--- config.mk ---
export PLATFORM = ihp-sg13g2
export DESIGN_NAME = ifetch_unit
export DESIGN_NICKNAME = d
export VERILOG_FILES = /design/src/rtl/ifetch_unit.sv
export SDC_FILE = /design/constraint.sdc
export NUM_CORES = 1
export LEC_CHECK = 0
export CELL_PAD_IN_SITES_DETAIL_PLACEMENT = 1
export CELL_PAD_IN_SITES_GLOBAL_PLACEMENT = 1
export CORE_MARGIN = 18
export CORE_UTILIZATION = 55
export CTS_CLUSTER_SIZE = 8
export DETAILED_ROUTE_END_ITERATION = 7
export DONT_BUFFER_PORTS = 1
export PLACE_DENSITY = 0.95
export SETUP_SLACK_MARGIN = 0.05
export SLEW_MARGIN = 20
export SYNTH_ARGS = -nofsm -noshare
export SYNTH_HDL_FRONTEND = slang
export SYNTH_SLANG_ARGS = --single-unit
--- constraint.sdc ---
create_clock -name clk -period 3.5 [get_ports clk]
set_input_delay 0.35 -clock clk [delete_from_list [all_inputs] [get_ports clk]]
set_output_delay 0.35 -clock clk [all_outputs]
set_load 0.1 [all_outputs]
--- src/rtl/ifetch_unit.sv ---
// Instruction fetch front-end: single-outstanding imem reads, DEPTH-entry
// {pc, word} buffer, valid/ready head to decode, redirect flush.
// Ports: clk, reset (async, active-high)
//   imem_req/imem_addr -> memory; imem_ack/imem_rdata <- memory
//   redirect/redirect_pc <- execute
//   instr_valid/instr/op/pc_out -> decode; dec_ready <- decode
module ifetch_unit #(
  parameter int n = 32,
  parameter int DEPTH = 2,
  parameter logic [n-1:0] RESET_PC = '0
) (
  input  logic         clk,
  input  logic         reset,
  output logic         imem_req,
  output logic [n-1:0] imem_addr,
  input  logic         imem_ack,
  input  logic [n-1:0] imem_rdata,
  input  logic         redirect,
  input  logic [n-1:0] redirect_pc,
  output logic         instr_valid,
  input  logic         dec_ready,
  output logic [n-1:0] instr,
  output logic [4:0]   op,
  output logic [n-1:0] pc_out
);

  localparam int PW = $clog2(DEPTH);
  localparam int CW = PW + 1;

  typedef enum logic [1:0] {
    S_IDLE,
    S_WAIT,
    S_DISCARD
  } state_t;

  state_t state, state_nx;

  logic [n-1:0]  fetch_pc;
  logic [n-1:0]  fetch_pc_inc;
  logic [n-1:0]  redirect_aligned;
  logic [n-1:0]  buf_pc   [DEPTH];
  logic [n-1:0]  buf_word [DEPTH];
  logic [PW-1:0] rd_ptr;
  logic [PW-1:0] wr_ptr;
  logic [CW-1:0] count;
  logic [CW:0]   level;
  logic          push;
  logic          pop;
  logic          space;
  logic          req_nx;
  logic [n-1:0]  addr_nx;

  assign fetch_pc_inc     = fetch_pc + n'(4);
  assign redirect_aligned = redirect_pc & ~n'(3);

  // A redirect cancels both the pop and the push of its cycle.
  assign instr_valid = (count != '0);
  assign pop  = instr_valid & dec_ready & ~redirect;
  assign push = (state == S_WAIT) & imem_ack & ~redirect;

  // Occupancy after this cycle; a new request reserves one more slot.
  assign level = {1'b0, count} + (CW+1)'(push) - (CW+1)'(pop);
  assign space = level < (CW+1)'(DEPTH);

  always_ff @(posedge clk or posedge reset) begin
    if (reset) state <= S_IDLE;
    else       state <= state_nx;
  end

  always_comb begin
    state_nx = state;
    unique case (state)
      S_IDLE: begin
        if (!redirect && space) state_nx = S_WAIT;
      end
      S_WAIT: begin
        if (imem_ack)
          state_nx = (!redirect && space) ? S_WAIT : S_IDLE;
        else if (redirect)
          state_nx = S_DISCARD;
      end
      S_DISCARD: begin
        if (imem_ack) state_nx = S_IDLE;
      end
      default: state_nx = S_IDLE;
    endcase
  end

  always_comb begin
    req_nx  = imem_req;
    addr_nx = imem_addr;
    unique case (state)
      S_IDLE: begin
        if (!redirect && space) begin
          req_nx  = 1'b1;
          addr_nx = fetch_pc;
        end
      end
      S_WAIT: begin
        if (imem_ack) begin
          if (!redirect && space) addr_nx = fetch_pc_inc;
          else                    req_nx  = 1'b0;
        end
      end
      S_DISCARD: begin
        if (imem_ack) req_nx = 1'b0;
      end
      default: req_nx = 1'b0;
    endcase
  end

  always_ff @(posedge clk or posedge reset) begin
    if (reset) begin
      imem_req  <= 1'b0;
      imem_addr <= RESET_PC;
      fetch_pc  <= RESET_PC;
      rd_ptr    <= '0;
      wr_ptr    <= '0;
      count     <= '0;
    end else begin
      imem_req  <= req_nx;
      imem_addr <= addr_nx;
      if (redirect) begin
        fetch_pc <= redirect_aligned;
        rd_ptr   <= '0;
        wr_ptr   <= '0;
        count    <= '0;
      end else begin
        if (push) begin
          fetch_pc <= fetch_pc_inc;
          wr_ptr   <= wr_ptr + PW'(1);
        end
        if (pop) rd_ptr <= rd_ptr + PW'(1);
        count <= count + CW'(push) - CW'(pop);
      end
    end
  end

  // Payload storage needs no reset; occupancy gates visibility.
  always_ff @(posedge clk) begin
    if (push) begin
      buf_pc[wr_ptr]   <= imem_addr;
      buf_word[wr_ptr] <= imem_rdata;
    end
  end

  assign instr  = instr_valid ? buf_word[rd_ptr] : '0;
  assign pc_out = instr_valid ? buf_pc[rd_ptr]   : '0;
  assign op     = instr[n-1:n-5];

endmodule
Word-level counts from Yosys, hierarchy flattened:

Memories as Yosys holds them, arrays and structs flattened.
Index checks and enable logic that the tools add are counted.

* flip-flop bits (word level): 71
* latch bits: 0
* RAM bits: 128
* ROM bits: 0
* input bits: 69
* output and inout port bits: 103
* word-level logic and storage cells: 66
* memories kept: 2

* add/subtract/negate cells: 7
* multipliers: 0
* div/mod/pow operators: 0
* order comparisons: 1
* equality and inequality tests: 8
* shift-type cells: 0
* mux-type cells: 26
* bitwise operators: 5
* reduce and logical (&&, ||, !) cells: 10

Memory list
* buf_pc: words 2, width 32, rd ports 1, clocked after Yosys merged registers in 0, wr ports 1, RTL line 41 `logic [n-1:0] buf_pc [DEPTH];`
* buf_word: words 2, width 32, rd ports 1, clocked after Yosys merged registers in 0, wr ports 1, RTL line 42 `logic [n-1:0] buf_word [DEPTH];`

Operator list (count)
* two-way mux 32 bit: 7
* one-hot mux 32 bit (2 select lines): 1
* adder 32 x 3 -> 32 bit (second input constant): 1
* two-way mux 1 bit: 11
* two-way mux 2 bit: 5
* inequality test 2 bit (second input constant): 4
* AND reduction 4 bit: 2
* nonzero test 2 bit: 4
* one-hot mux 2 bit (3 select lines): 1
* AND 1 bit: 4
* adder 2 x 1 -> 3 bit: 1
* less-than comparator 3 x 2 -> 1 bit (second input constant): 1
* inequality test 3 bit (second input constant): 1
* one-hot mux 1 bit (3 select lines): 1
* AND reduction 3 bit: 1
* subtractor 3 x 1 -> 3 bit: 1
* adder 1 bit (second input constant): 2
* adder 2 x 1 -> 2 bit: 1
* == test 2 x 1 -> 1 bit (second input constant): 1
* == test 2 bit (second input constant): 1
* zero test 2 bit: 1
* inequality test 2 x 1 -> 1 bit (second input constant): 1
* subtractor 2 x 1 -> 2 bit: 1
* logical AND 1 bit: 1
* 2 further kinds: 2

Logic depth before layout (Yosys ltp):

Gate-level depths: netlist of the first run.

* depth after elaboration: 10
* mapped depth: 8

Worst setup path after synthesis of the first run:

No wires, ideal clock.

* kind: reg2out
* start: register rd_ptr
* end: output op[0]
* arrival time: 1762 ps
* data required time: 3150 ps
* slack: 1388 ps
* cell stages (with the launch flop): 7
* buffers on the path: 4
* cells stage by stage: dfrbpq_1 -> buf_1 -> buf_1 -> buf_1 -> nand2_1 -> a21oi_1 -> buf_1

* word-level cells in the longest chain between the ends: 2

RTL lines
* start, declared: RTL line 43 `logic [PW-1:0] rd_ptr;`
* start signal, assigned: RTL line 133 `if (pop) rd_ptr <= rd_ptr + PW'(1);`
* memory read (2 x 32 bit)
* two-way mux 32 bit: RTL line 147 `assign instr = instr_valid ? buf_word[rd_ptr] : '0;`
* end, declared: RTL line 23 `output logic [4:0] op,`

No other way between the ends.

Final worst setup path of the first run:

* start: register rd_ptr
* end: output instr[30]

* word-level cells in the longest chain between the ends: 2

RTL lines
* memory read (2 x 32 bit)
* two-way mux 32 bit: RTL line 147
* end, declared: RTL line 22 `output logic [n-1:0] instr,`

No other way between the ends.

==> key figures, run 1 <==
Floorplanning
  • Width of the die: about 210 um
  • Ports: approximately 170
  • Well Taps: 0
  • Core Rows: 46
  • Core area: 30900 sq um
  • Die Ht: around 210 um
  • Initial Util: 0.565
  • Die area: ~46000 sq um

Layout
  • N_diodes: 0
  • Share of cells above drive strength 1: 0.0564
  • Fin util: 0.634
  • Fin nets: around 1200
  • Fillers: roughly 1800
  • Area Overhead vs Synth: 12.2%

Synthesis
  • Most used DFF post-synth: dfrbpq_1
  • Seq cells post-synth: 191
  • Synth Cell Area: 17400 sq um
  • Unique masters post-synth: 35
  • Syn_area_per_cell: roughly 19 sq um
  • Syn Inst Count: approximately 930
  • Syn. warnings: 1
  • Sequential area share after synthesis: 0.537
  • Synth top cells by count: dfrbpq_1 (191), nand2_1 (134), mux2_1 (126), a21oi_1 (68), nand2b_1 (65)
  • Count leader, synth: dfrbpq_1
  • Top cells by area, synth: dfrbpq_1 (54%), mux2_1 (13%), nand2_1 (5.6%), a21oi_1 (3.5%), nand2b_1 (3.4%)
  • Area share of the largest cell type after synthesis: 0.537
  • Top cell type by total area after synthesis: dfrbpq_1

STA
  • Final Hold Fails: 0
  • Hold WS: ~0.034 ns
  • Setup TNS: 0 ns
  • Setup-failing EPs final: 0
  • Skew final: 0.0168 ns
  • Max-fanout violation count: 1
  • Min cycle time layout: around 2.4 ns
  • Crit share post-route: 0.698
  • Pin slew with the least headroom to its limit: roughly 0.98 ns
  • Fin worst setup slack: 1.06 ns
  • Max_slew headroom: 0.610
  • Fmax: approximately 0.4 GHz
  • RSZ-0062 raised after global routing: false
  • Final Max Tran Viols: 0

Worst setup path
  • Nature of the critical path endpoint: output pin
  • CP Class: reg -> out
  • Crit path max fanout: 8
  • Worst EP arrival: 2.09 ns
  • Critical Path Start Type: register
  • CP Cell Sequence: buf_1 > buf_1 > buf_1 > buf_1 > nand2_1 > a21oi_1 > buf_1
  • CP required: 3.15 ns
  • Crit-path max cell delay: 0.64 ns
  • Most common cell on crit path: buf_1
  • CP delay by family, top: buffers and inverters
  • Worst path slowest cell: buf_1
  • Critical path buffer and inverter count: 5

Route
  • Metal4 WL post-DR: 317 um
  • Antenna violation net count after detailed routing: 0
  • DRT Metal2 WL: approximately 19 mm
  • Wire length after detailed routing: 33.3 mm
  • Metal3 WL: about 14 mm
  • First drt pass iteration count: 4
  • DR WL/cell: about 30 um
  • Via count of the routed design: ~6600
  • Starting DRT DRC Count: 311
  • Remaining routing DRC violations: 0
  • DR vias/cell: around 6

Clocking
  • CTS Buf Count: between 40 and 50
  • Clock Latency Late Sink: around 0.38 ns
  • Post_cts resized: 0
  • CTS tree: built
  • Setup Buffers After CTS: 0
  • Root buffer cell: buf_8
  • Clock slew at reported path FFs: 0.03 ns
  • Post-CTS Hold Buffers: 0
  • Max clock buf depth: 3
  • H-tree depth: 5
  • CTS sink cnt: 191

Status
  • Failing checks: max-fanout violations
  • Status: finished, violations left

Global routing
  • First-pass GRT wire length: 50.4 mm
  • Largest net degree at the start of global routing: between 60 and 70
  • Initial antenna violation count: 0
  • Vias in the first global route: approximately 6900
  • GR Overflow Total: 0
  • Global Route Usage Sum: 0.0965

Min path
  • Hold Crit Class: in -> reg

Place
  • Routability Congestion: between 0.4 and 0.5
  • HPWL after detailed placement: 25.7 mm
  • Port Buffers: 0
  • Place WS: between 1 and 1.5 ns

Pwr
  • Max VDD drop: 5.60 mV
  • Static Leakage: roughly 720 nW
  • PwrDens: between 300 and 400 nW/um^2
  • Power, Total: roughly 0.0070 W

Job
  • Max-Cap Viols: 0
==> flip-flops by register name (all words and copies together) (netlist names) <==
| name | cells |
|---|---|
| fetch_pc | 30 |
| state | 2 |
| count | 2 |
| buf_word | 64 |
| buf_pc | 60 |
| wr_ptr | 1 |
| imem_req | 1 |
| rd_ptr | 1 |
| imem_addr | 30 |
==> layout make-up <==
type	instances	area, sq um	share of cell area
clock buffer	49	1500	0.0769
timing repair buffer	86	662	0.0338
clock inverter	1	5.44	0.000278
inverter	12	65.3	0.00334
multi-input combinational	633	7040	0.360
sequential	191	9360	0.478
tie	128	929	0.0475
==> report_power, final <==
group | switching (W) | internal (W)
clock network | 0.000669 | 0.00136
registers | 0.000487 | 0.00368
logic | 0.000447 | 0.000335
==> cell families (layout without fill, tap and decap cells) <==
family / count (synthesis) / in the layout / share of synthesized area
AO/OA/AOI/OAI: 128 / 128 / 0.0669
XOR/XNOR: 58 / 58 / 0.0483
buffers and inverters: 102 / 148 / 0.0585
flip-flops: 191 / 191 / 0.537
multiplexers: 126 / 126 / 0.131
other: 2 / 128 / 0.000833
AND/OR/NAND/NOR: 321 / 321 / 0.158
==> layout by cell type (no fill, tap or decap), types with 35 or more instances in the layout <==
master / instances
a21oi_1: 68
buf_1: 81
buf_8: 35
dfrbpq_1: 191
mux2_1: 126
nand2_1: 134
nand2b_1: 65
o21ai_1: 57
tiehi: 124
==> worst paths after layout <==
path / startpoint / to / slack [ns] / cells past startpoint
min in group asynchronous: reset / fetch_pc[28] / 0.28 / 1
max in group asynchronous: reset / imem_addr[2] / 2.48 / 4
max: rd_ptr / instr[30] / 1.06 / 7
min reg2reg: buf_pc[1][11] / buf_pc[1][11] / 0.31 / 1
max reg2reg: state[1] / buf_word[1][22] / 1.49 / 5
min: imem_ack / state[1] / 0.03 / 1
==> through the flow <==
step / area (sq um) / instances
finish: 19600 / 1100
global route: 19600 / 1100
CTS: 19600 / 1100
detailed placement: 18100 / 1050
global placement: 18100 / 1050
floorplan: 18300 / 1054
==> per-layer routing <==
| layer | share of wire | track usage | vias up |
|---|---|---|---|
| Metal1 | - | - | 3493 |
| Metal2 | 0.57 | 0.256 | 3088 |
| Metal3 | 0.42 | 0.143 | 45 |
| Metal4 | 0.0095 | 0 | 0 |
| Metal5 | 0 | 0 | - |
Note: power is estimated with default switching activity, not from simulation.
==> inputs of run 2 (changes only) <==
- CORE_UTILIZATION: 55 -> 46
- PLACE_DENSITY: 0.95 -> 0.89
- clock period: 3.5 -> 2.08 ns (I/O delays scaled with it)
==> run 2 against run 1 <==
Effect of this change: the run ends with negative hold slack, max-fanout violations unresolved; cell area grew 13%; non-clock buffer count grew 181; first-iteration DRC count grew 39%; total power grew 72%; global-route usage shrank 0.34 points; clock skew shrank 0.0091 ns; wire length grew 14%; core utilization shrank 4.5 points; clock power grew 68%; critical path type is now reg -> reg; critical endpoint is now fetch_pc[26].
==> key figures, run 2 (synthesis gave the netlist of run 1 again) <==
Status
  • Status: finished, violations left
  • Failing checks: negative hold slack, max-fanout violations

Pwr
  • Net Sw Frac: 0.231
  • Internal power: 0.00921 W
  • Combinational power share: 0.130
  • Seq pwr share: 0.586
  • PwrDens: around 540 nW/um^2
  • NetSw: about 0.0028 W
  • Clock Power Share: 0.284
  • Max VDD drop: between 10 and 15 mV
  • Static Leakage: 995 nW

STA
  • Pin slew with the least headroom to its limit: 0.549 ns
  • Setup-failing EPs final: 0
  • Skew final: around 0.0076 ns
  • Final Hold Fails: 1
  • Hold WS: -0.0139 ns
  • Crit share post-route: 0.939
  • Fin worst setup slack: 0.128 ns
  • Max_slew headroom: 0.781
  • Setup TNS: 0 ns
  • Fmax: about 0.5 GHz
  • Min cycle time layout: slightly below 2 ns
  • Max-fanout violation count: 1
  • RSZ-0062 raised after global routing: true
  • Final Max Tran Viols: 0

Route
  • DR WL/cell: between 20 and 30 um
  • Wire length after detailed routing: between 30 and 40 mm
  • Remaining routing DRC violations: 0
  • Antenna violation net count after detailed routing: 0
  • DR vias/cell: between 5 and 6
  • Via count of the routed design: around 7500
  • First drt pass iteration count: 4
  • Starting DRT DRC Count: between 400 and 500

Global routing
  • First-pass GRT wire length: 57.6 mm
  • Metal3 usage: 0.131
  • GR Util Metal2: 0.255
  • Initial antenna violation count: 0
  • GR Overflow Total: 0
  • Vias in the first global route: 7800
  • Largest net degree at the start of global routing: 62
  • Metal4 GRT Util: 0
  • Global routing's busiest layer: Metal2
  • Global Route Usage Sum: 0.0931

Place
  • Port Buffers: 0
  • HPWL after detailed placement: ~27 mm
  • Routability Congestion: approximately 0.52
  • Place WS: between 0.4 and 0.5 ns

Floorplanning
  • Well Taps: 0
  • Die Ht: roughly 230 um
  • Core Rows: 51
  • Ports: 172
  • Initial Util: 0.465
  • Die area: between 50000 and 60000 sq um
  • Core area: between 30000 and 40000 sq um
  • Width of the die: 231 um

Clocking
  • Max clock buf depth: 3
  • CTS Buf Count: between 40 and 50
  • H-tree depth: 5
  • CTS sink cnt: 191
  • Root buffer cell: buf_8
  • Clock Latency Late Sink: ~0.37 ns
  • CTS tree: built
  • Clock slew at reported path FFs: approximately 0.030 ns

Layout
  • Commonest non-fill, non-tap cell in the layout: dfrbpq_1
  • Fin nets: approximately 1400
  • Most frequent cells in the layout: dfrbpq_1 (191), nand2_1 (134), mux2_1 (126)
  • Largest register FFs: between 60 and 70
  • N_diodes: 0
  • Area Overhead vs Synth: 26.4%
  • Largest reg by FF count: buf_word
  • Largest regs: buf_word: 64 flops, buf_pc: 60 flops
  • Share of cells above drive strength 1: 0.0999

Worst setup path
  • CP Class: reg -> reg
  • Worst EP arrival: 2.20 ns
  • Crit path max fanout: 8
  • CP required: 2.33 ns
  • Nature of the critical path endpoint: register
  • Critical Path Start Type: register

Min path
  • Hold Crit Class: in -> reg

Job
  • Max-Cap Viols: 0
-- run 2: cell types whose count changed in the layout (fill, tap and decap cells not counted) --
cell,before,now
buf_4,0,3
buf_1,81,87
dlygate4sd3_1,0,110
buf_8,35,37
nor2_1,29,28
buf_2,3,63
nor2_2,2,3
-- run 2: what timing repair did --
item | in CTS | in global routing
hold endpoints to repair | 100 | 0
endpoints found under the setup margin | 0 | 35
gates resized for setup | 0 | 6
hold buffers | 110 | 0
setup buffers | 0 | 5
-- run 2: final timing paths --
path | start | cells past startpoint | end | slack, ns
worst min register to register | buf_pc[1][11] | 1 | buf_pc[1][11] | 0.32
worst max register to register | fetch_pc[12] | 9 | fetch_pc[26] | 0.13
max in group asynchronous | reset | 4 | fetch_pc[2] | 1.38
worst min-delay path | redirect | 2 | fetch_pc[20] | -0.01
worst max-delay path | fetch_pc[12] | 9 | fetch_pc[26] | 0.13
min in group asynchronous | reset | 1 | fetch_pc[27] | 0.05
-- run 2: layer usage --
layer   wire, um  part of all wire
Metal4       608             0.016
Metal2     22200              0.59
Metal5         0                 0
Metal3     15100              0.40
-- run 2: final cells by class --
| type | instances | area, sq um |
|---|---|---|
| inverters | 12 | 65.3 |
| clock inverters | 1 | 5.44 |
| tie cells | 128 | 929 |
| repair buffers | 267 | 3140 |
| fillers | 2330 | 15400 |
| flip-flops and latches | 191 | 9360 |
| clock buffers | 49 | 1500 |
| multi-input cells | 633 | 7050 |
-- run 2: per-stage QoR --
| stage | util | hold slack [ns] | power, W | cells | cell area (sq um) |
|---|---|---|---|---|---|
| after floorplan | - | 0.299 | 0.00805 | 1054 | 18300 |
| after global placement | 0.498 | 0.280 | 0.00831 | 1116 | 18700 |
| after detailed placement | 0.498 | 0.283 | 0.00841 | 1116 | 18700 |
| after CTS | 0.586 | 0.00436 | 0.0120 | 1276 | 22000 |
| after global routing | 0.588 | 0.00323 | 0.0124 | 1281 | 22000 |
| final | 0.588 | -0.0139 | 0.0120 | 1281 | 22000 |
-- run 2: power by group through the flow --
stage | clock network, W | logic, W | registers [W]
2_1_floorplan | 0 | 0.00120 | 0.00685
3_3_place_gp | 0 | 0.00130 | 0.00701
3_5_place_dp | 0 | 0.00135 | 0.00706
4_1_cts | 0.00345 | 0.00152 | 0.00703
5_1_grt | 0.00362 | 0.00168 | 0.00710
6_report | 0.00341 | 0.00155 | 0.00702
-- run 2: critical path: stages, from the launching register on --
cell and delay, ns:
dfrbpq_1 0.23, nand4_1 0.19, buf_1 0.17, nor2_2 0.08, buf_1 0.17, buf_2 0.17, nand4_1 0.17, xor2_1 0.14
o21ai_1 0.10, dlygate4sd3_1 0.40
==> inputs of run 3 (changes only) <==
- CORE_UTILIZATION: 46 -> 35
- PLACE_DENSITY: 0.89 -> 0.73
==> run 3 against run 2 <==
Effect of this change: largest power group unchanged; flip-flop and latch count did not move; total power fell by 0.57%; core utilization fell by 14 points; the run ends with max-fanout violations unresolved; non-clock buffer count rose by 2; global-route usage fell by 2.2 points; clock skew rose by 0.0052 ns.
==> key figures, run 3 (synthesis gave the netlist of run 1 again) <==
Status
  • Status: finished, violations left
  • Failing checks: max-fanout violations

Worst setup path
  • R2R Path Start: fetch_pc[12]
  • CP required: ~2.3 ns
  • Critical Path Start Type: register
  • Crit. Startpoint: fetch_pc[12]
  • Crit path max fanout: 8
  • Worst EP arrival: between 2 and 2.5 ns
  • CP Class: reg -> reg
  • Nature of the critical path endpoint: register

Floorplanning
  • Core Rows: just under 60
  • Core area: 48800 sq um
  • Initial Util: 0.357
  • Die area: roughly 67000 sq um
  • Die Ht: 259 um
  • Well Taps: 0
  • Ports: ~170
  • Width of the die: about 260 um

Place
  • Port Buffers: 0
  • Routability Congestion: between 0.4 and 0.5
  • HPWL after detailed placement: roughly 27 mm
  • Place WS: roughly 0.47 ns

Layout
  • Largest reg by FF count: buf_word
  • Largest regs: buf_word: 64 flops, buf_pc: 60 flops
  • Share of cells above drive strength 1: 0.0873
  • Fillers: 3220
  • Most frequent cells in the layout: dfrbpq_1 (191), nand2_1 (134), mux2_1 (126)
  • Fin nets: approximately 1400
  • Commonest non-fill, non-tap cell in the layout: dfrbpq_1
  • N_diodes: 0
  • Area Overhead vs Synth: 26.5%
  • Largest register FFs: 64

Pwr
  • Static Leakage: around 1700 nW
  • PwrDens: roughly 540 nW/um^2
  • Max VDD drop: between 8 and 9 mV
  • Power, Total: 0.0119 W

Clocking
  • H-tree depth: 5
  • CTS Buf Count: slightly below 50
  • CTS tree: built
  • Root buffer cell: buf_8
  • CTS sink cnt: about 190
  • Clock slew at reported path FFs: roughly 0.03 ns
  • Clock Latency Late Sink: roughly 0.37 ns
  • Max clock buf depth: 3

Global routing
  • GR Overflow Total: 0
  • First-pass GRT wire length: between 50 and 60 mm
  • Metal3 usage: 0.114
  • Global Route Usage Sum: 0.0707
  • Largest net degree at the start of global routing: 61
  • Metal4 GRT Util: 0.00193
  • Global routing's busiest layer: Metal2
  • GR Util Metal2: 0.173
  • Vias in the first global route: between 7000 and 8000
  • Initial antenna violation count: 0

Min path
  • Hold Crit Class: in -> reg
  • HP Start: redirect

STA
  • Max-fanout violation count: 1
  • Pin slew with the least headroom to its limit: about 0.54 ns
  • Fin worst setup slack: roughly 0.19 ns
  • Final Max Tran Viols: 0
  • Crit share post-route: 0.907
  • Max_slew headroom: 0.783
  • Skew final: ~0.013 ns
  • Setup TNS: 0 ns
  • Setup-failing EPs final: 0
  • Fmax: ~0.53 GHz
  • Min cycle time layout: approximately 1.9 ns
  • RSZ-0062 raised after global routing: false
  • Final Hold Fails: 0

Route
  • Starting DRT DRC Count: 284
  • Antenna violation net count after detailed routing: 0
  • Via count of the routed design: just over 7000
  • Wire length after detailed routing: around 36 mm
  • First drt pass iteration count: 4
  • Remaining routing DRC violations: 0
  • DR WL/cell: ~28 um
  • DR vias/cell: between 5 and 6

Job
  • Max-Cap Viols: 0
==> run 3: changes by cell type in the layout (fill, tap and decap cells not counted), sizes merged <==
cell         before  now
dlygate4sd3     110  114
buf             206  204
==> run 3: worst paths after layout <==
| kind | depth (start not counted) | endpoint | slack [ns] |
|---|---|---|---|
| worst min-delay path | 2 | state[0] | 0.008 |
| max in group asynchronous | 3 | state[1] | 1.44 |
| worst max register to register | 9 | fetch_pc[28] | 0.19 |
| worst max-delay path | 9 | fetch_pc[28] | 0.19 |
| min in group asynchronous | 1 | fetch_pc[27] | 0.16 |
| worst min register to register | 1 | buf_pc[0][15] | 0.32 |
==> run 3: area by class of cell <==
| class | instances | area, sq um | share of cell area |
|---|---|---|---|
| Sequential cell | 191 | 9360 | 0.424 |
| Multi-Input combinational cell | 633 | 7050 | 0.320 |
| Timing Repair Buffer | 269 | 3150 | 0.143 |
| Clock buffer | 49 | 1500 | 0.0682 |
| Tie cell | 128 | 929 | 0.0421 |
| Inverter | 12 | 65.3 | 0.00296 |
| Clock inverter | 1 | 5.44 | 0.000247 |
==> run 3: power breakdown <==
| part | total [W] | switching, W | internal (W) |
|---|---|---|---|
| logic | 0.00151 | 0.000767 | 0.000739 |
| registers | 0.00700 | 0.000812 | 0.00619 |
| clock network | 0.00341 | 0.00112 | 0.00228 |
==> run 3: metal layers <==
| metal | routed length, um | share of wire |
|---|---|---|
| Metal5 | 0 | 0 |
| Metal4 | 565 | 0.016 |
| Metal3 | 15800 | 0.44 |
| Metal2 | 19600 | 0.55 |
==> run 3: worst max-delay path: stages (launching register included) <==
cell and delay [ns]:
dfrbpq_1 0.23, nand4_1 0.15, buf_2 0.12, nor2_2 0.07, buf_1 0.17, buf_1 0.22, nand4_1 0.17, xor2_1 0.13
o21ai_1 0.10, dlygate4sd3_1 0.41
==> run 3: stage by stage <==
step                std cells  hold slack (ns)   util  area [sq um]
detailed placement       1116            0.284  0.382         18700
finish                   1283          0.00810  0.452         22100
global route             1283           0.0329  0.452         22100
CTS                      1280          0.00504  0.451         22000
floorplan                1054            0.299      -         18300
global placement         1116            0.283  0.382         18700
==> run 3: timing repair <==
action,in CTS,in global routing
setup buffers,0,3
resized for setup,0,1
setup endpoints to repair,0,42
hold buffers,114,0
endpoints found under the hold margin,99,0
